This design was run with modified .lib files in place of the original ASAP7 PDK's. Gate delays, capacitances and power were changed (see the excerpt below), so these are not the results of the original ASAP7. The PDK's .lef, .gds and wire RC files are unchanged.

===== src/rtl/morse_pkg.sv =====
`default_nettype none
// ============================================================================
// Module   : morse_pkg
// Brief    : State encoding, Morse unit lengths, char-code constants, ROM helper
// Revision : 1.0
// ============================================================================
package morse_pkg;

  localparam logic [2:0] S_IDLE = 3'd0;
  localparam logic [2:0] S_MARK = 3'd1;
  localparam logic [2:0] S_EGAP = 3'd2;
  localparam logic [2:0] S_LGAP = 3'd3;
  localparam logic [2:0] S_WGAP = 3'd4;

  localparam int DOT_U        = 1;
  localparam int DASH_U       = 3;
  localparam int EGAP_U       = 1;
  localparam int LGAP_U       = 3;
  localparam int WGAP_EXTRA_U = 4;

  localparam logic [5:0] CODE_A   = 6'd0;
  localparam logic [5:0] CODE_0   = 6'd26;
  localparam logic [5:0] CODE_MAX = 6'd35;

  // Patterns are written right-aligned and stored left-aligned so bit 4 is always the next element.
  function automatic logic [7:0] mk_entry(input logic [2:0] len, input logic [4:0] bits);
    logic [4:0] aligned;
    aligned = bits << (3'd5 - len);
    return {len, aligned};
  endfunction

endpackage
`default_nettype wire


===== src/rtl/morse_rom.sv =====
`default_nettype none
// ============================================================================
// Module   : morse_rom
// Brief    : Combinational char_code -> {len, pat}; len=0 marks an invalid code
// Revision : 1.0
// ============================================================================
module morse_rom
  import morse_pkg::*;
(
  input  logic [5:0] char_code,
  output logic [2:0] len,
  output logic [4:0] pat
);

  logic [7:0] w_entry;

  always_comb begin
    w_entry = 8'd0;
    case (char_code)
      CODE_A + 6'd0:  w_entry = mk_entry(3'd2, 5'b00001); // A .-
      CODE_A + 6'd1:  w_entry = mk_entry(3'd4, 5'b01000); // B -...
      CODE_A + 6'd2:  w_entry = mk_entry(3'd4, 5'b01010); // C -.-.
      CODE_A + 6'd3:  w_entry = mk_entry(3'd3, 5'b00100); // D -..
      CODE_A + 6'd4:  w_entry = mk_entry(3'd1, 5'b00000); // E .
      CODE_A + 6'd5:  w_entry = mk_entry(3'd4, 5'b00010); // F ..-.
      CODE_A + 6'd6:  w_entry = mk_entry(3'd3, 5'b00110); // G --.
      CODE_A + 6'd7:  w_entry = mk_entry(3'd4, 5'b00000); // H ....
      CODE_A + 6'd8:  w_entry = mk_entry(3'd2, 5'b00000); // I ..
      CODE_A + 6'd9:  w_entry = mk_entry(3'd4, 5'b00111); // J .---
      CODE_A + 6'd10: w_entry = mk_entry(3'd3, 5'b00101); // K -.-
      CODE_A + 6'd11: w_entry = mk_entry(3'd4, 5'b00100); // L .-..
      CODE_A + 6'd12: w_entry = mk_entry(3'd2, 5'b00011); // M --
      CODE_A + 6'd13: w_entry = mk_entry(3'd2, 5'b00010); // N -.
      CODE_A + 6'd14: w_entry = mk_entry(3'd3, 5'b00111); // O ---
      CODE_A + 6'd15: w_entry = mk_entry(3'd4, 5'b00110); // P .--.
      CODE_A + 6'd16: w_entry = mk_entry(3'd4, 5'b01101); // Q --.-
      CODE_A + 6'd17: w_entry = mk_entry(3'd3, 5'b00010); // R .-.
      CODE_A + 6'd18: w_entry = mk_entry(3'd3, 5'b00000); // S ...
      CODE_A + 6'd19: w_entry = mk_entry(3'd1, 5'b00001); // T -
      CODE_A + 6'd20: w_entry = mk_entry(3'd3, 5'b00001); // U ..-
      CODE_A + 6'd21: w_entry = mk_entry(3'd4, 5'b00001); // V ...-
      CODE_A + 6'd22: w_entry = mk_entry(3'd3, 5'b00011); // W .--
      CODE_A + 6'd23: w_entry = mk_entry(3'd4, 5'b01001); // X -..-
      CODE_A + 6'd24: w_entry = mk_entry(3'd4, 5'b01011); // Y -.--
      CODE_A + 6'd25: w_entry = mk_entry(3'd4, 5'b01100); // Z --..
      CODE_0 + 6'd0:  w_entry = mk_entry(3'd5, 5'b11111);
      CODE_0 + 6'd1:  w_entry = mk_entry(3'd5, 5'b01111);
      CODE_0 + 6'd2:  w_entry = mk_entry(3'd5, 5'b00111);
      CODE_0 + 6'd3:  w_entry = mk_entry(3'd5, 5'b00011);
      CODE_0 + 6'd4:  w_entry = mk_entry(3'd5, 5'b00001);
      CODE_0 + 6'd5:  w_entry = mk_entry(3'd5, 5'b00000);
      CODE_0 + 6'd6:  w_entry = mk_entry(3'd5, 5'b10000);
      CODE_0 + 6'd7:  w_entry = mk_entry(3'd5, 5'b11000);
      CODE_0 + 6'd8:  w_entry = mk_entry(3'd5, 5'b11100);
      CODE_MAX:       w_entry = mk_entry(3'd5, 5'b11110);
      default:        w_entry = 8'd0;
    endcase
  end

  assign len = w_entry[7:5];
  assign pat = w_entry[4:0];

endmodule
`default_nettype wire


===== src/rtl/morse_keyer.sv =====
`default_nettype none
// ============================================================================
// Module   : morse_keyer
// Brief    : Single-character Morse transmitter with ITU timing, handshake, abort, repeat
// Revision : 1.0
// ============================================================================
module morse_keyer
  import morse_pkg::*;
#(
  parameter int UNIT_CYCLES = 25_000_000,
  parameter int CNT_W       = 25
)
(
  input  logic       clk,
  input  logic       reset_n,
  input  logic       start,
  input  logic [5:0] char_code,
  input  logic       repeat_en,
  input  logic       abort,
  output logic       ready,
  output logic       busy,
  output logic       key_out,
  output logic       done,
  output logic       err
);

  localparam logic [CNT_W-1:0] c_reload = CNT_W'(UNIT_CYCLES - 1);

  logic [2:0]       w_rom_len;
  logic [4:0]       w_rom_pat;
  logic [2:0]       r_state, w_state_nxt;
  logic [CNT_W-1:0] r_cnt;
  logic [1:0]       r_units, w_units_load;
  logic [2:0]       r_elems, r_len;
  logic [4:0]       r_shift, r_pat;
  logic             r_key, r_done, r_err;
  logic             w_key_nxt, w_done_nxt, w_err_nxt;
  logic             w_tick, w_last, w_accept, w_invalid, w_enter, w_mark_bit;

  morse_rom u_rom (
    .char_code (char_code),
    .len       (w_rom_len),
    .pat       (w_rom_pat)
  );

  assign w_tick    = (r_cnt == '0);
  assign w_last    = w_tick && (r_units == 2'd0);
  assign w_accept  = start && (r_state == S_IDLE) && !abort;
  assign w_invalid = (w_rom_len == 3'd0);
  assign w_enter   = (w_state_nxt != r_state);

  always_ff @(posedge clk or negedge reset_n) begin
    if (!reset_n) r_state <= S_IDLE;
    else          r_state <= w_state_nxt;
  end

  always_comb begin
    w_state_nxt = r_state;
    if (abort && r_state != S_IDLE) begin
      w_state_nxt = S_IDLE;
    end else begin
      case (r_state)
        S_IDLE: if (w_accept && !w_invalid) w_state_nxt = S_MARK;
        S_MARK: if (w_last) w_state_nxt = (r_elems == 3'd1) ? S_LGAP : S_EGAP;
        S_EGAP: if (w_last) w_state_nxt = S_MARK;
        S_LGAP: if (w_last) w_state_nxt = repeat_en ? S_WGAP : S_IDLE;
        S_WGAP: if (w_last) w_state_nxt = S_MARK;
        default: w_state_nxt = S_IDLE;
      endcase
    end
  end

  // The element about to be keyed comes from the ROM on a fresh start, the latched copy on a repeat.
  always_comb begin
    w_mark_bit = r_shift[4];
    if (r_state == S_IDLE)      w_mark_bit = w_rom_pat[4];
    else if (r_state == S_WGAP) w_mark_bit = r_pat[4];
    case (w_state_nxt)
      S_MARK:  w_units_load = w_mark_bit ? 2'(DASH_U - 1) : 2'(DOT_U - 1);
      S_EGAP:  w_units_load = 2'(EGAP_U - 1);
      S_LGAP:  w_units_load = 2'(LGAP_U - 1);
      S_WGAP:  w_units_load = 2'(WGAP_EXTRA_U - 1);
      default: w_units_load = 2'd0;
    endcase
    w_key_nxt  = (w_state_nxt == S_MARK);
    w_err_nxt  = w_accept && w_invalid;
    w_done_nxt = w_err_nxt || (r_state == S_LGAP && w_state_nxt == S_IDLE && !abort);
  end

  always_ff @(posedge clk or negedge reset_n) begin
    if (!reset_n) begin
      r_cnt   <= '0;
      r_units <= 2'd0;
      r_elems <= 3'd0;
      r_shift <= 5'd0;
      r_len   <= 3'd0;
      r_pat   <= 5'd0;
      r_key   <= 1'b0;
      r_done  <= 1'b0;
      r_err   <= 1'b0;
    end else begin
      r_key  <= w_key_nxt;
      r_done <= w_done_nxt;
      r_err  <= w_err_nxt;
      if (w_accept) begin
        r_len <= w_rom_len;
        r_pat <= w_rom_pat;
      end
      if (w_state_nxt == S_IDLE)  r_cnt <= '0;
      else if (w_enter || w_tick) r_cnt <= c_reload;
      else                        r_cnt <= r_cnt - CNT_W'(1);
      if (w_enter)                           r_units <= w_units_load;
      else if (w_tick && r_state != S_IDLE)  r_units <= r_units - 2'd1;
      if (w_accept) begin
        r_shift <= w_rom_pat;
        r_elems <= w_rom_len;
      end else if (r_state == S_WGAP && w_state_nxt == S_MARK) begin
        r_shift <= r_pat;
        r_elems <= r_len;
      end else if (r_state == S_MARK && w_enter) begin
        r_shift <= r_shift << 1;
        r_elems <= r_elems - 3'd1;
      end
    end
  end

  assign ready   = (r_state == S_IDLE);
  assign busy    = ~ready;
  assign key_out = r_key;
  assign done    = r_done;
  assign err     = r_err;

endmodule
`default_nettype wire


===== config.mk =====
export PLATFORM = asap7
export DESIGN_NAME = morse_keyer
export DESIGN_NICKNAME = d
export VERILOG_FILES = /design/src/rtl/morse_pkg.sv /design/src/rtl/morse_rom.sv /design/src/rtl/morse_keyer.sv
export SDC_FILE = /design/constraint.sdc
export NUM_CORES = 1
export LEC_CHECK = 0
export BC_NLDM_LIB_FILES = /design/modified/asap7sc7p5t_AO_RVT_FF_nldm_211120.lib /design/modified/asap7sc7p5t_INVBUF_RVT_FF_nldm_220122.lib /design/modified/asap7sc7p5t_OA_RVT_FF_nldm_211120.lib /design/modified/asap7sc7p5t_SIMPLE_RVT_FF_nldm_211120.lib /design/modified/asap7sc7p5t_SEQ_RVT_FF_nldm_220123.lib
export BUFFER_PORTS_ARGS = -buffer_cell BUFx2_ASAP7_75t_R
export CAP_MARGIN = 20
export CELL_PAD_IN_SITES_DETAIL_PLACEMENT = 1
export CELL_PAD_IN_SITES_GLOBAL_PLACEMENT = 1
export CORE_MARGIN = 1
export CORE_UTILIZATION = 44
export CORNER = BC
export DETAILED_ROUTE_END_ITERATION = 6
export GPL_TIMING_DRIVEN = 0
export PLACE_DENSITY = 0.73
export SETUP_SLACK_MARGIN = 40.0
export SKIP_CTS_REPAIR_TIMING = 1
export SLEW_MARGIN = 20
export SYNTH_ARGS = -nofsm -noshare
export SYNTH_HDL_FRONTEND = slang
export SYNTH_SLANG_ARGS = --single-unit

===== constraint.sdc =====
# times in ps, capacitances in fF
create_clock -name clk -period 450 [get_ports clk]
set_input_delay 67.5 -clock clk [delete_from_list [all_inputs] [get_ports clk]]
set_output_delay 67.5 -clock clk [all_outputs]
set_load 1 [all_outputs]

===== asap7_excerpts/config.mk =====
# From asap7/config.mk (excerpt)
# A value set with ?= is a default, which the design's own settings replace.
export DONT_USE_CELLS          = *x1p*_ASAP7* *xp*_ASAP7*
export DONT_USE_CELLS          += SDF* ICG*
export IO_PLACER_H             ?= M4
export IO_PLACER_V             ?= M5
export MIN_ROUTING_LAYER       ?= M2
export MIN_CLK_ROUTING_LAYER   ?= M4
export MAX_ROUTING_LAYER       ?= M7

===== asap7_excerpts/tech.lef =====
# From asap7/lef/asap7_tech_1x_201209.lef (excerpt)
LAYER M2
  TYPE ROUTING ;
  DIRECTION HORIZONTAL ;
  WIDTH 0.018 ;
  PITCH 0.045 0.036 ;
END M2
LAYER M3
  TYPE ROUTING ;
  DIRECTION VERTICAL ;
  PITCH 0.036 ;
  WIDTH 0.018 ;
END M3
LAYER M4
  TYPE ROUTING ;
  DIRECTION HORIZONTAL ;
  PITCH 0.048 ;
  WIDTH 0.024 ;
END M4
LAYER M5
  TYPE ROUTING ;
  DIRECTION VERTICAL ;
  PITCH 0.048 ;
  WIDTH 0.024 ;
END M5
LAYER M6
  TYPE ROUTING ;
  DIRECTION HORIZONTAL ;
  PITCH 0.064 ;
  WIDTH 0.032 ;
END M6
LAYER M7
  TYPE ROUTING ;
  DIRECTION VERTICAL ;
  PITCH 0.064 ;
  WIDTH 0.032 ;
  TYPE ROUTING ;
  DIRECTION VERTICAL ;
END M7
# From asap7/lef/asap7sc7p5t_28_R_1x_220121a.lef (excerpt)
SITE asap7sc7p5t
  CLASS CORE ;
  SIZE 0.054 BY 0.270 ;
END asap7sc7p5t

===== asap7_excerpts/setRC.tcl =====
# From asap7/setRC.tcl (excerpt)
# Resistance in kohm and capacitance in fF, per um of wire. Final timing uses extracted values instead.
set_layer_rc -layer M2 -resistance 4.62311E-02 -capacitance 1.84542E-01
set_layer_rc -layer M3 -resistance 3.63251E-02 -capacitance 1.53955E-01
set_layer_rc -layer M4 -resistance 2.03083E-02 -capacitance 1.89434E-01
set_layer_rc -layer M5 -resistance 1.93005E-02 -capacitance 1.71593E-01
set_layer_rc -layer M6 -resistance 1.18619E-02 -capacitance 1.76146E-01
set_layer_rc -layer M7 -resistance 1.25311E-02 -capacitance 1.47030E-01
set_wire_rc -signal -resistance 3.23151E-02 -capacitance 1.73323E-01
set_wire_rc -clock -resistance 5.13971E-02 -capacitance 1.44549E-01

===== asap7_excerpts/modified/cells.lib =====
/* modified .lib (not the original values) */
/* Excerpt of the modified library that the flow read. It holds, for a selection of cell families,
   the type with the most instances after synthesis of run 1. It also covers part of the worst setup
   path after synthesis of run 1. Some of that path's arcs have their delay table, with only the
   index points near the path's slews and loads. Of an arc's conditions, only those that set its
   delay on the path are kept. Further tables are examples, with their first few index points only.
   Units and nominal conditions, the same in each file, are given once. Everything else is left out.
   */
/* /design/modified/asap7sc7p5t_AO_RVT_FF_nldm_211120.lib (modified) */
library (asap7sc7p5t_AO_RVT_FF_nldm_211120) {
  delay_model : table_lookup;
  capacitive_load_unit (1,ff);
  leakage_power_unit : "1pW";
  time_unit : "1ps";
  voltage_unit : "1V";
  input_threshold_pct_fall : 50;
  input_threshold_pct_rise : 50;
  nom_voltage : 0.77;
  output_threshold_pct_fall : 50;
  output_threshold_pct_rise : 50;
  slew_lower_threshold_pct_fall : 10;
  slew_lower_threshold_pct_rise : 10;
  slew_upper_threshold_pct_fall : 90;
  slew_upper_threshold_pct_rise : 90;
  lu_table_template (delay_template_7x7_x1) {
    variable_1 : input_net_transition;
    variable_2 : total_output_net_capacitance;
  }
  cell (AO21x1_ASAP7_75t_R) {
    area : 0.08748;
    leakage_power () {
      value : 184.534;
    }
    pin (Y) {
      direction : output;
      function : "(A1 * A2) + (B)";
    }
    pin (A1) {
      direction : input;
      capacitance : 0.644808;
    }
    pin (A2) {
      direction : input;
      capacitance : 0.65954;
    }
    pin (B) {
      direction : input;
      capacitance : 0.659842;
    }
  }
  cell (AOI21x1_ASAP7_75t_R) {
    area : 0.11664;
    pin (Y) {
      direction : output;
      function : "(!A1 * !B) + (!A2 * !B)";
      timing () {
        related_pin : "B";
        timing_sense : negative_unate;
        timing_type : combinational;
        when : "(A1 * !A2)";
        cell_fall (delay_template_7x7_x1) {
          index_1 ("10, 20");
          index_2 ("1.44, 2.88, 5.76");
          values ( \
            "6.7413, 8.95595, 13.2554", \
            "8.5436, 11.3429, 15.8372" \
          );
        }
      }
    }
    pin (A1) {
      direction : input;
      capacitance : 1.28938;
    }
    pin (A2) {
      direction : input;
      capacitance : 1.13336;
    }
    pin (B) {
      direction : input;
      capacitance : 1.29128;
    }
  }
}
/* /design/modified/asap7sc7p5t_INVBUF_RVT_FF_nldm_220122.lib (modified) */
library (asap7sc7p5t_INVBUF_RVT_FF_nldm_211120) {
  lu_table_template (delay_template_7x7_x1) {
    variable_1 : input_net_transition;
    variable_2 : total_output_net_capacitance;
  }
  cell (BUFx2_ASAP7_75t_R) {
    area : 0.0729;
    leakage_power () {
      value : 194.832;
    }
    pin (Y) {
      direction : output;
      function : "A";
    }
    pin (A) {
      direction : input;
      capacitance : 0.628976;
    }
  }
  cell (BUFx6f_ASAP7_75t_R) {
    area : 0.1458;
    pin (Y) {
      direction : output;
      function : "A";
      timing () {
        related_pin : "A";
        timing_sense : positive_unate;
        timing_type : combinational;
        cell_fall (delay_template_7x7_x1) {
          index_1 ("5, 10, 20");
          index_2 ("5.76, 11.52");
          values ( \
            "14.4894, 17.4767", \
            "16.3327, 19.3421", \
            "19.7123, 22.6666" \
          );
        }
      }
    }
    pin (A) {
      direction : input;
      capacitance : 1.45314;
    }
  }
  cell (INVx1_ASAP7_75t_R) {
    area : 0.04374;
    leakage_power () {
      value : 75.6696;
    }
    pin (Y) {
      direction : output;
      function : "!A";
      timing () {
        related_pin : "A";
        timing_sense : negative_unate;
        timing_type : combinational;
        cell_rise (delay_template_7x7_x1) {
          index_1 ("5, 10, 20");
          index_2 ("0.72, 1.44, 2.88");
          values ( \
            "5.3025, 7.31871, 11.2668", \
            "6.81146, 9.03558, 12.9658", \
            "8.94693, 11.9012, 16.5565" \
          );
        }
      }
    }
    pin (A) {
      direction : input;
      capacitance : 0.724739;
    }
  }
}
/* /design/modified/asap7sc7p5t_OA_RVT_FF_nldm_211120.lib (modified) */
library (asap7sc7p5t_OA_RVT_FF_nldm_211120) {
  lu_table_template (delay_template_7x7_x1) {
    variable_1 : input_net_transition;
    variable_2 : total_output_net_capacitance;
  }
  power_lut_template (power_template_7x7_x1) {
    variable_1 : input_transition_time;
    variable_2 : total_output_net_capacitance;
  }
  cell (OA211x2_ASAP7_75t_R) {
    area : 0.11664;
    pin (Y) {
      direction : output;
      function : "(A1 * B * C) + (A2 * B * C)";
      timing () {
        related_pin : "B";
        timing_sense : positive_unate;
        timing_type : combinational;
        when : "(A1 * A2 * C)";
        cell_fall (delay_template_7x7_x1) {
          index_1 ("5, 10, 20");
          index_2 ("1.44, 2.88");
          values ( \
            "22.5024, 25.0358", \
            "23.896, 26.4265", \
            "26.6483, 29.1825" \
          );
        }
      }
    }
    pin (A1) {
      direction : input;
      capacitance : 0.589871;
    }
    pin (A2) {
      direction : input;
      capacitance : 0.621757;
    }
    pin (B) {
      direction : input;
      capacitance : 0.476349;
    }
    pin (C) {
      direction : input;
      capacitance : 0.487514;
    }
  }
  cell (OA21x2_ASAP7_75t_R) {
    area : 0.10206;
    leakage_power () {
      value : 149.175;
    }
    pin (Y) {
      direction : output;
      function : "(A1 * B) + (A2 * B)";
      internal_power () {
        related_pin : "B";
        when : "(!A1 * A2)";
        rise_power (power_template_7x7_x1) {
          index_1 ("5, 10, 20");
          index_2 ("1.44, 2.88");
          values ( \
            "0.232155, 0.242899", \
            "0.225847, 0.235877", \
            "0.220761, 0.227939" \
          );
        }
      }
    }
    pin (A1) {
      direction : input;
      capacitance : 0.674009;
    }
    pin (A2) {
      direction : input;
      capacitance : 0.706854;
    }
    pin (B) {
      direction : input;
      capacitance : 0.69359;
    }
  }
}
/* /design/modified/asap7sc7p5t_SIMPLE_RVT_FF_nldm_211120.lib (modified) */
library (asap7sc7p5t_SIMPLE_RVT_FF_nldm_250407) {
  lu_table_template (delay_template_7x7) {
    variable_1 : input_net_transition;
    variable_2 : total_output_net_capacitance;
  }
  power_lut_template (power_template_7x7) {
    variable_1 : input_transition_time;
    variable_2 : total_output_net_capacitance;
  }
  cell (AND3x1_ASAP7_75t_R) {
    area : 0.08748;
    cell_leakage_power : 82.5373;
    leakage_power () {
      value : 82.5373;
    }
    pin (Y) {
      direction : output;
      function : "(A * B * C)";
      timing () {
        related_pin : "A";
        timing_sense : positive_unate;
        timing_type : combinational;
        cell_rise (delay_template_7x7) {
          index_1 ("5, 10");
          index_2 ("0.72, 1.44, 2.88");
          values ( \
            "11.0637, 12.8619, 15.9323", \
            "11.9458, 13.7339, 16.7996" \
          );
        }
      }
    }
    pin (A) {
      direction : input;
      capacitance : 0.666388;
    }
    pin (B) {
      direction : input;
      capacitance : 0.624696;
    }
    pin (C) {
      direction : input;
      capacitance : 0.658325;
    }
  }
  cell (MAJx2_ASAP7_75t_R) {
    area : 0.13122;
    cell_leakage_power : 287.271;
    leakage_power () {
      value : 287.271;
    }
    pin (Y) {
      direction : output;
      function : "(A * B) + (A * C) + (B * C)";
      timing () {
        related_pin : "A";
        timing_sense : positive_unate;
        timing_type : combinational;
        cell_rise (delay_template_7x7) {
          index_1 ("5, 10, 20");
          index_2 ("1.44, 2.88");
          values ( \
            "11.0522, 12.7622", \
            "12.0128, 13.7201", \
            "13.9129, 15.6151" \
          );
        }
      }
    }
    pin (A) {
      direction : input;
      capacitance : 0.620484;
    }
    pin (B) {
      direction : input;
      capacitance : 1.17566;
    }
    pin (C) {
      direction : input;
      capacitance : 1.01244;
    }
  }
  cell (NAND2x1_ASAP7_75t_R) {
    area : 0.08748;
    cell_leakage_power : 107.344;
    leakage_power () {
      value : 107.344;
    }
    pin (Y) {
      direction : output;
      function : "(!A) + (!B)";
    }
    pin (A) {
      direction : input;
      capacitance : 0.766076;
    }
    pin (B) {
      direction : input;
      capacitance : 0.76719;
    }
  }
  cell (NAND2x2_ASAP7_75t_R) {
    area : 0.1458;
    pin (Y) {
      direction : output;
      function : "(!A) + (!B)";
      timing () {
        related_pin : "B";
        timing_sense : negative_unate;
        timing_type : combinational;
        cell_rise (delay_template_7x7) {
          index_1 ("20, 40");
          index_2 ("1.44, 2.88, 5.76");
          values ( \
            "11.289, 14.3909, 19.334", \
            "14.9525, 18.9843, 25.4726" \
          );
        }
      }
    }
    pin (A) {
      direction : input;
      capacitance : 1.49035;
    }
    pin (B) {
      direction : input;
      capacitance : 1.57745;
    }
  }
  cell (NOR2x1_ASAP7_75t_R) {
    area : 0.08748;
    cell_leakage_power : 108.719;
    leakage_power () {
      value : 108.719;
    }
    pin (Y) {
      direction : output;
      function : "(!A * !B)";
      timing () {
        related_pin : "A";
        timing_sense : negative_unate;
        timing_type : combinational;
        cell_rise (delay_template_7x7) {
          index_1 ("5, 10, 20");
          index_2 ("0.72, 1.44");
          values ( \
            "6.52121, 8.33682", \
            "7.69256, 9.56612", \
            "9.20163, 11.4354" \
          );
        }
      }
    }
    pin (A) {
      direction : input;
      capacitance : 0.827974;
    }
    pin (B) {
      direction : input;
      capacitance : 0.839184;
    }
  }
  cell (OR3x1_ASAP7_75t_R) {
    area : 0.08748;
    cell_leakage_power : 128.868;
    leakage_power () {
      value : 128.868;
    }
    pin (Y) {
      direction : output;
      function : "(A) + (B) + (C)";
      timing () {
        related_pin : "B";
        timing_sense : positive_unate;
        timing_type : combinational;
        cell_fall (delay_template_7x7) {
          index_1 ("10, 20, 40");
          index_2 ("0.72, 1.44, 2.88, 5.76");
          values ( \
            "24.938, 28.0841, 33.3154, 42.413", \
            "27.644, 30.7875, 36.03, 45.1277", \
            "31.9646, 35.2116, 40.6258, 49.8881" \
          );
        }
      }
    }
    pin (A) {
      direction : input;
      capacitance : 0.614473;
    }
    pin (B) {
      direction : input;
      capacitance : 0.576396;
    }
    pin (C) {
      direction : input;
      capacitance : 0.607492;
    }
  }
  cell (TIEHIx1_ASAP7_75t_R) {
    area : 0.04374;
    cell_leakage_power : 1.97185;
    leakage_power () {
      value : 1.97185;
    }
    pin (H) {
      direction : output;
      function : "1";
    }
  }
  cell (XNOR2x2_ASAP7_75t_R) {
    area : 0.16038;
    cell_leakage_power : 251.615;
    leakage_power () {
      value : 251.615;
    }
    pin (Y) {
      direction : output;
      function : "(A * B) + (!A * !B)";
      timing () {
        related_pin : "A";
        timing_sense : non_unate;
        timing_type : combinational;
        cell_rise (delay_template_7x7) {
          index_1 ("5, 10");
          index_2 ("1.44, 2.88");
          values ( \
            "15.7588, 17.4821", \
            "16.6369, 18.3643" \
          );
        }
      }
      internal_power () {
        related_pin : "B";
        rise_power (power_template_7x7) {
          index_1 ("5, 10, 20");
          index_2 ("1.44, 2.88, 5.76");
          values ( \
            "1.33251, 1.35354, 1.37139", \
            "1.31978, 1.33955, 1.35849", \
            "1.31206, 1.33223, 1.35134" \
          );
        }
      }
    }
    pin (A) {
      direction : input;
      capacitance : 1.00648;
    }
    pin (B) {
      direction : input;
      capacitance : 0.943336;
    }
  }
}
/* /design/modified/asap7sc7p5t_SEQ_RVT_FF_nldm_220123.lib (modified) */
library (asap7sc7p5t_SEQ_RVT_FF_nldm_220123) {
  lu_table_template (delay_template_7x7) {
    variable_1 : input_net_transition;
    variable_2 : total_output_net_capacitance;
  }
  power_lut_template (passive_power_template_7x1) {
    variable_1 : input_transition_time;
  }
  cell (DFFASRHQNx1_ASAP7_75t_R) {
    area : 0.37908;
    leakage_power () {
      value : 455.704;
    }
    pin (QN) {
      direction : output;
      function : "IQN";
      timing () {
        related_pin : "CLK";
        timing_sense : non_unate;
        timing_type : rising_edge;
        cell_rise (delay_template_7x7) {
          index_1 ("5, 10");
          index_2 ("0.72, 1.44");
          values ( \
            "33.6189, 36.833", \
            "34.9977, 38.2209" \
          );
        }
      }
    }
    pin (CLK) {
      direction : input;
      capacitance : 0.357238;
      internal_power () {
        when : "(!D * !RESETN * !SETN * !QN)";
        rise_power (passive_power_template_7x1) {
          index_1 ("5, 10");
          values ( \
            "0.40809, 0.402185" \
          );
        }
      }
    }
    pin (D) {
      direction : input;
      capacitance : 0.442635;
    }
    pin (RESETN) {
      direction : input;
      capacitance : 0.570065;
    }
    pin (SETN) {
      direction : input;
      capacitance : 0.826767;
    }
    ff (IQN,IQNN) {
      clear : "!SETN";
      clocked_on : "CLK";
      next_state : "!D";
      preset : "!RESETN";
    }
  }
}

(results with the modified .lib)
== Use of the excerpt's cells after synthesis of run 1 ==
{| class="wikitable"
|+ Instances and area
! library cell !! count !! total area (um^2)
|-
| DFFASRHQNx1 || 49 || 18.575
|-
| OA21x2 || 31 || 3.164
|-
| AND3x1 || 28 || 2.449
|-
| XNOR2x2 || 23 || 3.689
|-
| NAND2x1 || 23 || 2.012
|-
| INVx1 || 22 || 0.962
|-
| AO21x1 || 19 || 1.662
|-
| BUFx2 || 18 || 1.312
|-
| AOI21x1 || 15 || 1.750
|-
| OA211x2 || 15 || 1.750
|-
| OR3x1 || 13 || 1.137
|-
| NOR2x1 || 12 || 1.050
|-
| BUFx6f || 3 || 0.437
|-
| NAND2x2 || 1 || 0.146
|-
| MAJx2 || 1 || 0.131
|-
| TIEHIx1 || 1 || 0.044
|-
| types not in the excerpt (18) || 75 || 8.456
|-
| total || 349 || 48.726
|}

== Worst setup path after synthesis of run 1, arc by arc ==
No wires, ideal clock.

* Path type: input to register
* Input arrival: 67.5 ps

{| class="wikitable"
|+ Arcs
! library cell !! arc !! edges !! input slew (ps) !! fanout !! load (fF) !! cell delay (ps)
|-
| BUFx6f || A to Y || fall to fall || 0.0 || 9 || 7.13 || 13.4
|-
| OR3x1 || B to Y || fall to fall || 10.3 || 3 || 2.84 || 33.2
|-
| NAND2x2 || B to Y || fall to rise || 23.1 || 3 || 2.76 || 14.8
|-
| AO32x1 || B2 to Y || rise to rise || 16.7 || 2 || 1.94 || 19.2
|-
| AOI21x1 || B to Y || rise to fall || 14.1 || 4 || 3.84 || 11.4
|-
| OR4x1 || D to Y || fall to fall || 19.1 || 1 || 0.76 || 34.2
|-
| BUFx3 || A to Y || fall to fall || 12.6 || 8 || 5.41 || 20.3
|-
| OA211x2 || B to Y || fall to fall || 13.4 || 2 || 2.07 || 25.9
|-
| BUFx6f || A to Y || fall to fall || 11.3 || 10 || 7.57 || 17.7
|-
| OR4x1 || A to Y || fall to fall || 10.8 || 1 || 1.50 || 32.0
|-
| OAI21x1 || B to Y || fall to rise || 17.2 || 1 || 0.44 || 5.6
|}

* Data arrival time: 295.3 ps
* Required time: 436.3 ps
* Path slack: 141.0 ps

(results with the modified .lib)
==> impl_metrics.py, run 1 <==
metrics = {
    "run_status": {
        "outcome": "completed",
    },
    "run": {
        "cap_violations": 0,
    },
    "placement": {
        "dp_hpwl_um": 705,
        "dp_cells": 484,
        "io_buffer_count": 11,
        "postPlaceCellArea_um2": 53.8,
        "gp_congestion": 0.550,
    },
    "sta": {
        "tns_ps": 0,
        "skew_ps": 4.81,
        "fmax_mhz": 3230,
        "max_slew_margin": 0.570,
        "finalCritPeriodShare": 0.687,
        "rsz0062_at_grt": "no",
        "worst_pin_slew_ps": 138,
        "setup_viol": 0,
        "maxSlewViolCount": 0,
        "hold_violations": 0,
        "period_minus_slack_ps": 309,
    },
    "global_route": {
        "grt.overflow.total": 0,
        "grt_first_pass_wirelength_um": 1620,
        "grt_pass1_vias": 3208,
        "track_usage": 0.0793,
        "grt_max_degree": 50,
    },
    "route": {
        "wl_per_cell_um": 1.94,
        "ant_nets": 0,
        "dr_wl_m3_um": 462,
        "remaining_drc_errors": 0,
        "num_vias": 3458,
        "via_per_inst": 7.03,
        "drtPass1Iterations": 4,
        "finalWirelength_um": 954,
        "drt_iter0_drc": 111,
        "routedLengthm2_um": 422,
        "wl_m4_um": 56,
    },
    "finish": {
        "fillerInstances": 741,
        "multi_input_area_um2": 27.3,
        "nets": 426,
        "final_cells": 492,
        "drive_gt1_frac": 0.334,
        "syn_to_final_growth_pct": 12.6,
        "register_area_um2": 18.6,
        "final_area_um2": 54.9,
        "insertedDiodeCount": 0,
    },
    "floorplanning": {
        "die_h_um": 12.5,
        "num_rows": 38,
        "die_area_um2": 157,
        "coreArea_um2": 107,
        "die_w_um": 12.5,
        "start_util": 0.453,
        "io_pins": 16,
    },
    "clocking": {
        "path_clk_slew_ps": 32,
        "cts_root_buf": "BUFx2",
        "htreeDepth": 2,
        "cts.sinks": 49,
        "clock_tree.buffer_depth": 2,
        "worstSkewPairLatency_ps": 46,
        "cts-buffers-inserted": 5,
        "cts_tree": "built",
    },
    "setup_path": {
        "endpoint_kind": "flip-flop",
        "reg2reg_depth": 10,
        "start_kind": "flip-flop",
        "cp_max_fo": 10,
        "arrival_ps": 342,
        "critPathKind": "flip-flop to flip-flop",
        "cp_data_required_time_ps": 483,
    },
    "synth": {
        "ys_seq_area_frac": 0.381,
        "synth_cell_types": 34,
        "yosys_warnings": 1,
        "synthCells": 349,
        "synth_top_area_share": 0.381,
        "synthTopCellsByArea": "DFFASRHQNx1 38%, XNOR2x2 7.6%, OA21x2 6.5%",
        "syn_avg_cell_area_um2": 0.140,
        "ys_ff_latch": 49,
        "syn_area_um2": 48.7,
        "netlist.top_cell.by_area": "DFFASRHQNx1",
    },
    "power": {
        "cellPowerDensity_mw_per_mm2": 18900,
        "peakVddDrop_mv": 6.76,
        "leakagePower_nw": 51.7,
    },
    "min_path": {
        "worstHoldPathCells": 1,
        "hold_path_class": "flip-flop to flip-flop",
    },
}
-- final cells by class --
cell class	count	share of cell area
tap	76	0.0404
tie	49	0.0391
buffer	22	0.0335
sequential	49	0.338
multi-input combinational	255	0.498
clock inverter	1	0.00159
timing repair buffer	11	0.0146
inverter	22	0.0175
clock buffer	7	0.0173
-- cells in the final DEF (no fill, tap or decap), types with 4 or more instances in the layout --
master        n
TIEHIx1      49
INVx1        22
AND2x2       21
AND3x1       28
NAND2x1      23
OR3x1        13
AND4x1       10
AND5x1        6
OAI21x1       9
OA21x2       31
XNOR2x2      23
BUFx2        34
AOI21x1      15
OA211x2      15
BUFx6f        4
OR4x1         9
AO21x1       19
NOR2x1       12
DFFASRHQNx1  49
-- final timing paths --
path,start,endpoint,slack (ps)
setup / recovery,r_cnt[0]$_DFF_PN0_,r_elems[2]$_DFFE_PN0P_,141
hold / removal,r_len[1]$_DFFE_PN0P_,r_len[1]$_DFFE_PN0P_,35
setup reg to reg,r_cnt[0]$_DFF_PN0_,r_elems[2]$_DFFE_PN0P_,141
hold reg to reg,r_len[1]$_DFFE_PN0P_,r_len[1]$_DFFE_PN0P_,35
max in group asynchronous,reset_n,r_pat[3]$_DFFE_PN0P_,375
min in group asynchronous,reset_n,r_cnt[14]$_DFF_PN0_,43
-- cell usage after synthesis --
cell type,n
AO32x1,3
NAND2x1,23
OA211x2,15
AO21x1,19
AOI221x1,3
AOI211x1,1
BUFx6f,3
OA33x2,1
AND3x1,28
INVx1,22
NAND2x2,1
TIEHIx1,1
OR2x2,1
XNOR2x2,23
NOR3x1,2
MAJx2,1
AOI22x1,1
OAI22x1,2
AO221x1,1
OAI21x1,9
OA21x2,31
AND5x1,6
XOR2x2,1
BUFx3,1
NOR2x1,12
AND4x2,1
AND2x2,21
OR3x1,13
OA22x2,2
AOI21x1,15
AND4x1,10
OR4x1,9
BUFx2,18
DFFASRHQNx1,49
-- per-layer routing --
| layer | global-route usage | up-vias | part of all wire |
|---|---|---|---|
| M1 | - | 1327 | - |
| M2 | 0.204 | 1990 | 0.44 |
| M3 | 0.152 | 133 | 0.48 |
| M4 | 0.0151 | 8 | 0.059 |
| M5 | 0.0167 | 0 | 0.013 |
| M6 | 0 | 0 | 0 |
| M7 | 0 | - | 0 |
-- registers in the layout, summed over array words and instances (netlist names), 2 cells and up --
| signal | count |
|---|---|
| r_cnt | 25 |
| r_pat | 5 |
| r_len | 3 |
| r_shift | 5 |
| r_state | 3 |
| r_elems | 3 |
| r_units | 2 |
-- per-stage QoR --
stage / utilization / hold WS [ps] / worst slack, ps / total power [mW]
after global placement: 0.501 / 33.6 / 120 / 0.910
after detailed placement: 0.501 / 34.1 / 120 / 0.916
final: 0.511 / 34.7 / 141 / 1.04
after global routing: 0.511 / 35.7 / 133 / 1.08
after floorplan: - / 32.6 / 141 / 0.851
after CTS: 0.511 / 34.9 / 142 / 1.04
-- logic make-up after synthesis --
group,Yosys count,synth area share
compound gates,103,0.237
xor+xnor,24,0.0790
fa+ha+maj,1,0.00269
buf+inv,44,0.0575
flops,49,0.381
other cells,1,0.000898
simple gates,127,0.242
-- worst max-delay path, cell delays in order, from the launching register on --
cell,delay (ps)
DFFASRHQNx1,52
AND5x1,31
AND3x1,25
AND4x2,26
AOI21x1,15
OR4x1,35
BUFx3,22
OA211x2,28
BUFx6f,19
OR4x1,33
OAI21x1,6
-- power breakdown --
group	leakage [nW]	internal, mW	switching [mW]
clock network	1.95	0.0808	0.0484
registers	12.9	0.282	0.0552
logic	36.8	0.334	0.238
total	51.7	0.697	0.342
(Power assumes the default switching activity.)
==> run 2, diff against run 1 <==
ABC_AREA = 1   (was not set)
PLACE_DENSITY = 0.76   (was 0.73)
clock period = 280 ps   (was 450 ps; I/O delays follow)
(results with the modified .lib)
==> impl_metrics.py, run 2 <==
metrics = {
    "finish": {
        "fillerInstances": 798,
        "insertedDiodeCount": 0,
        "final_common_cell": "AOI21x1",
        "top_regs": "r_cnt (25), r_pat (5), r_shift (5)",
        "largest_register_ffs": 25,
        "final_cell_mix": "56 x AOI21x1, 49 x DFFASRHQNx1, 49 x TIEHIx1, 43 x INVx1, 32 x NOR2x1",
        "syn_to_final_growth_pct": 19.0,
        "fin_util": 0.542,
        "top_register": "r_cnt",
        "nets": 478,
        "drive_gt1_frac": 0.278,
        "final_cells": 546,
    },
    "synth": {
        "syn_area_um2": 51.5,
        "ys_ff_latch": 49,
        "synth_commonest_cells": "56 x AOI21x1, 49 x DFFASRHQNx1, 45 x INVx1, 32 x NOR2x1, 31 x AND3x1",
        "syn_avg_cell_area_um2": 0.136,
        "yosys_warnings": 1,
        "synthCells": 378,
        "synth_cell_types": 36,
        "synthTopCellsByArea": "DFFASRHQNx1 36%, AOI21x1 13%, NOR2x1 5.4%",
        "async_flop_share": 1.00,
        "synth_most_common_cell": "AOI21x1",
        "synth_top_area_share": 0.360,
        "synth_ff_type": "DFFASRHQNx1",
        "netlist.top_cell.by_area": "DFFASRHQNx1",
        "ys_seq_area_frac": 0.360,
    },
    "floorplanning": {
        "die_area_um2": 164,
        "die_w_um": 12.8,
        "coreArea_um2": 113,
        "start_util": 0.455,
        "io_pins": 16,
        "num_rows": 39,
        "die_h_um": 12.8,
    },
    "setup_path": {
        "endpoint_kind": "flip-flop",
        "r2r-end": "r_shift[1]$_DFFE_PN0P_",
        "reg2reg_slack_ps": 39,
        "start_kind": "flip-flop",
        "arrival_ps": 275,
        "critPathKind": "flip-flop to flip-flop",
        "reg2reg_depth": 13,
        "cp_max_fo": 8,
        "worstReg2RegStart": "r_state[0]$_DFF_PN0_",
        "cp_data_required_time_ps": 314,
    },
    "sta": {
        "tns_ps": 0,
        "fmax_mhz": 4150,
        "hold_violations": 0,
        "worst_pin_slew_ps": 151,
        "max_slew_margin": 0.527,
        "period_minus_slack_ps": 241,
        "finalCritPeriodShare": 0.860,
        "rsz0062_at_grt": "yes",
        "maxSlewViolCount": 0,
        "setup_viol": 0,
        "skew_ps": 3.49,
        "hold_ws_ps": 14.2,
    },
    "route": {
        "num_vias": 3568,
        "drtPass1Iterations": 3,
        "drt_iter0_drc": 51,
        "ant_nets": 0,
        "wl_per_cell_um": 1.89,
        "via_per_inst": 6.53,
        "finalWirelength_um": 1030,
        "remaining_drc_errors": 0,
    },
    "global_route": {
        "track_usage": 0.0761,
        "grt_max_degree": 50,
        "grt.overflow.total": 0,
        "grt_pass1_vias": 3418,
        "grt_first_pass_wirelength_um": 1630,
    },
    "run": {
        "cap_violations": 0,
    },
    "placement": {
        "dp_cells": 517,
        "gp_congestion": 0.541,
        "dp_hpwl_um": 735,
        "io_buffer_count": 13,
    },
    "clocking": {
        "cts_tree": "built",
        "htreeDepth": 2,
        "cts-buffers-inserted": 5,
        "clock_tree.buffer_depth": 2,
        "cts.sinks": 49,
        "cts_root_buf": "BUFx4",
        "path_clk_slew_ps": 20,
        "worstSkewPairLatency_ps": 48,
    },
    "power": {
        "peakVddDrop_mv": 11.4,
        "cellPowerDensity_mw_per_mm2": 33600,
        "leakagePower_nw": 66.5,
    },
    "min_path": {
        "hold_path_class": "input pin to asynchronous set/reset pin",
    },
    "run_status": {
        "outcome": "completed",
    },
}
-- run 2: cell count changes after synthesis, sizes merged, moves of 9 or more --
cell   before  now
NOR2       12   33
OA21       31    6
AO21       19   29
OR3        13    1
XOR2        1   14
AOI21      15   56
OR4         9    0
OA211      15    2
INV        22   48
NAND2      24   10
XNOR2      23    8
-- run 2: worst max-delay path by stage --
stage / cells past startpoint / startpoint / slack [ps] / endpoint
after floorplan: 16 / char_code[0] / 40 / r_cnt[11]$_DFF_PN0_
after global placement: 16 / char_code[2] / 4 / r_cnt[22]$_DFF_PN0_
after detailed placement: 16 / char_code[2] / 2 / r_cnt[21]$_DFF_PN0_
after CTS: 14 / r_state[2]$_DFF_PN0_ / 22 / r_cnt[13]$_DFF_PN0_
after global routing: 13 / r_state[0]$_DFF_PN0_ / 31 / r_shift[1]$_DFFE_PN0P_
final: 13 / r_state[0]$_DFF_PN0_ / 39 / r_shift[1]$_DFFE_PN0P_
-- run 2: cell type report --
cell class	instances	area, um^2	area share
multi-input combinational	265	29.3	0.477
sequential	49	18.6	0.303
timing repair buffer	34	3.54	0.0578
buffer	15	2.54	0.0414
tap	78	2.27	0.0371
inverter	48	2.26	0.0369
tie	49	2.14	0.0350
clock buffer	5	0.510	0.00832
clock inverter	3	0.204	0.00333
-- run 2: cell families (layout without fill, tap and decap cells) --
group,count (synthesis),count (layout),synth area share
flops,49,49,0.360
compound gates,117,117,0.252
simple gates,126,126,0.236
other cells,1,49,0.000849
xor+xnor,22,22,0.0687
buf+inv,63,105,0.0815
-- run 2: critical path, cell delays in order (launching register included) --
cell	delay, ps
DFFASRHQNx1	41
BUFx6f	18
AND3x1	14
BUFx6f	13
AND3x4	14
INVx4	6
AOI21x1	7
NOR2x1	9
AOI21x1	9
BUFx6f	18
AOI21x1	14
AOI21x1	26
NOR3x1	22
AOI21x1	9
-- run 2: layer usage --
layer | wire, um | global-route usage | vias up
M1 | - | - | 1393
M2 | 435 | 0.180 | 2046
M3 | 527 | 0.159 | 123
M4 | 55 | 0.0136 | 6
M5 | 14 | 0.0176 | 0
M6 | 0 | 0 | 0
M7 | 0 | 0 | -
-- run 2: power by group --
group | leakage, nW | total [mW] | switching (mW) | internal [mW]
sequential | 12.7 | 0.497 | 0.0749 | 0.422
combinational | 52.6 | 1.42 | 0.556 | 0.859
clock | 1.16 | 0.148 | 0.0762 | 0.0715
total | 66.5 | 2.06 | 0.707 | 1.35
-- run 2: through the flow --
stage | setup slack [ps] | cell area, um^2 | power (mW)
2_1_floorplan | 40.2 | 54.0 | 1.53
3_3_place_gp | 3.76 | 57.2 | 1.62
3_5_place_dp | 2.10 | 57.2 | 1.64
4_1_cts | 21.9 | 57.9 | 1.78
5_1_grt | 31.0 | 61.3 | 2.12
6_report | 39.3 | 61.3 | 2.06
==> run 3, diff against run 2 <==
CELL_PAD_IN_SITES_DETAIL_PLACEMENT = 2   (was 1)
CELL_PAD_IN_SITES_GLOBAL_PLACEMENT = 2   (was 1)
CORE_UTILIZATION = 38   (was 44)
PLACE_DENSITY = 0.78   (was 0.76)
(results with the modified .lib)
==> impl_metrics.py, run 3 (synthesis gave the netlist of run 2 again) <==
metrics = {
    "run_status": {
        "outcome": "completed",
    },
    "clocking": {
        "cts-buffers-inserted": 5,
        "worstSkewPairLatency_ps": 49,
        "path_clk_slew_ps": 22,
        "cts_tree": "built",
        "cts_root_buf": "BUFx4",
        "htreeDepth": 2,
        "clock_tree.buffer_depth": 2,
        "cts.sinks": 49,
    },
    "sta": {
        "fmax_mhz": 4180,
        "max_slew_margin": 0.558,
        "worst_pin_slew_ps": 141,
        "hold_ws_ps": 17.2,
        "maxSlewViolCount": 0,
        "finalCritPeriodShare": 0.854,
        "setup_viol": 0,
        "rsz0062_at_grt": "yes",
        "period_minus_slack_ps": 239,
        "hold_violations": 0,
        "skew_ps": 4.57,
    },
    "route": {
        "drt_iter0_drc": 49,
        "via_per_inst": 6.55,
        "drtPass1Iterations": 3,
        "finalWirelength_um": 1120,
        "remaining_drc_errors": 0,
        "wl_per_cell_um": 2.01,
        "ant_nets": 0,
        "num_vias": 3670,
    },
    "power": {
        "leakagePower_nw": 67.6,
        "power_mw": 2.06,
        "peakVddDrop_mv": 6.85,
        "cellPowerDensity_mw_per_mm2": 33200,
    },
    "floorplanning": {
        "io_pins": 16,
        "coreArea_um2": 132,
        "die_h_um": 13.6,
        "num_rows": 42,
        "die_area_um2": 186,
        "start_util": 0.391,
        "die_w_um": 13.6,
    },
    "global_route": {
        "grt.overflow.total": 0,
        "grt_pass1_vias": 3546,
        "grt_first_pass_wirelength_um": 1730,
        "grt_max_degree": 50,
        "track_usage": 0.0732,
    },
    "setup_path": {
        "worstPathCellList": "AND4x1 -> AND2x4 -> AND2x4 -> NAND3x2 -> AOI21x1 -> NOR2x1 -> AOI21x1 -> BUFx6f -> AOI21x1 -> AOI21x1 -> NOR3x1 -> AOI21x1",
        "cp_max_fo": 7,
        "start_kind": "flip-flop",
        "arrival_ps": 274,
        "r2r-end": "r_shift[1]$_DFFE_PN0P_",
        "worstReg2RegStart": "r_cnt[6]$_DFF_PN0_",
        "reg2reg_depth": 12,
        "cp.depth": 12,
        "reg2reg_slack_ps": 41,
        "crit_top_cell": "AOI21x1",
        "endpoint_kind": "flip-flop",
        "crit_path_top_delay_cell": "DFFASRHQNx1",
        "crit_path_max_incr_delay_ps": 47,
        "critPathTopFamily": "simple AND/OR/NAND/NOR gates",
        "cp.buffers_inverters": 1,
        "cp_data_required_time_ps": 314,
        "crit_start": "r_cnt[6]$_DFF_PN0_",
        "critPathKind": "flip-flop to flip-flop",
        "endpoint": "r_shift[1]$_DFFE_PN0P_",
    },
    "run": {
        "cap_violations": 0,
    },
    "finish": {
        "nets": 487,
        "top_register": "r_cnt",
        "top_regs": "r_cnt (25), r_pat (5), r_shift (5)",
        "drive_gt1_frac": 0.290,
        "insertedDiodeCount": 0,
        "syn_to_final_growth_pct": 20.1,
        "largest_register_ffs": 25,
        "final_area_um2": 61.9,
        "final_cells": 560,
        "fillerInstances": 868,
        "final_common_cell": "AOI21x1",
        "final_cell_mix": "56 x AOI21x1, 49 x DFFASRHQNx1, 49 x TIEHIx1, 43 x INVx1, 32 x NOR2x1",
    },
    "placement": {
        "dp_cells": 523,
        "dp_hpwl_um": 792,
        "io_buffer_count": 13,
        "postPlaceCellArea_um2": 57.4,
        "gp_congestion": 0.540,
    },
    "min_path": {
        "hold_path_class": "input pin to asynchronous set/reset pin",
    },
}
-- run 3: worst register-to-register path, stage delays in order, from the launching register on --
cell and delay, ps:
DFFASRHQNx1 47, AND4x1 25, AND2x4 14, AND2x4 12, NAND3x2 9, AOI21x1 9
NOR2x1 11, AOI21x1 12, BUFx6f 18, AOI21x1 14, AOI21x1 27, NOR3x1 19
AOI21x1 9
-- run 3: where the power goes --
part           internal (mW)  total (mW)  switching (mW)
Combinational          0.851        1.42           0.565
Clock                 0.0698       0.145          0.0751
Sequential             0.422       0.495          0.0728
-- run 3: how the worst min path moves through the flow --
stage	slack [ps]	startpoint	to	depth (start not counted)
5_1_grt	22	reset_n	r_cnt[7]$_DFF_PN0_	1
2_1_floorplan	27	reset_n	done$_DFF_PN0_	0
3_5_place_dp	35	r_shift[0]$_DFFE_PN0P_	r_shift[0]$_DFFE_PN0P_	1
6_report	17	reset_n	r_cnt[7]$_DFF_PN0_	1
3_3_place_gp	35	r_shift[0]$_DFFE_PN0P_	r_shift[0]$_DFFE_PN0P_	1
4_1_cts	22	abort	done$_DFF_PN0_	4
-- run 3: metal layers --
| layer | up-vias | routed length [um] | GRT usage |
|---|---|---|---|
| M1 | 1410 | - | - |
| M2 | 2158 | 483 | 0.169 |
| M3 | 91 | 585 | 0.156 |
| M4 | 11 | 36 | 0.0101 |
| M5 | 0 | 17 | 0.0190 |
| M6 | 0 | 0 | 0 |
| M7 | - | 0 | 0 |
-- run 3: final cells by class --
cell class	instances	area [um^2]	share of cell area
tie cells	49	2.14	0.0346
multi-input cells	265	29.2	0.472
repair buffers	43	4.11	0.0664
clock buffers	5	0.510	0.00824
flip-flops and latches	49	18.6	0.300
clock inverters	2	0.146	0.00236
plain buffers	15	2.51	0.0405
inverters	48	2.25	0.0363
well taps	84	2.45	0.0396
-- run 3: stage by stage --
stage	util	TNS (ps)	worst slack [ps]
floorplan	-	0	40.2
global placement	0.436	0	3.22
detailed placement	0.436	-1.19	-0.592
finish	0.470	0	40.7
CTS	0.441	0	19.2
global route	0.470	0	29.3
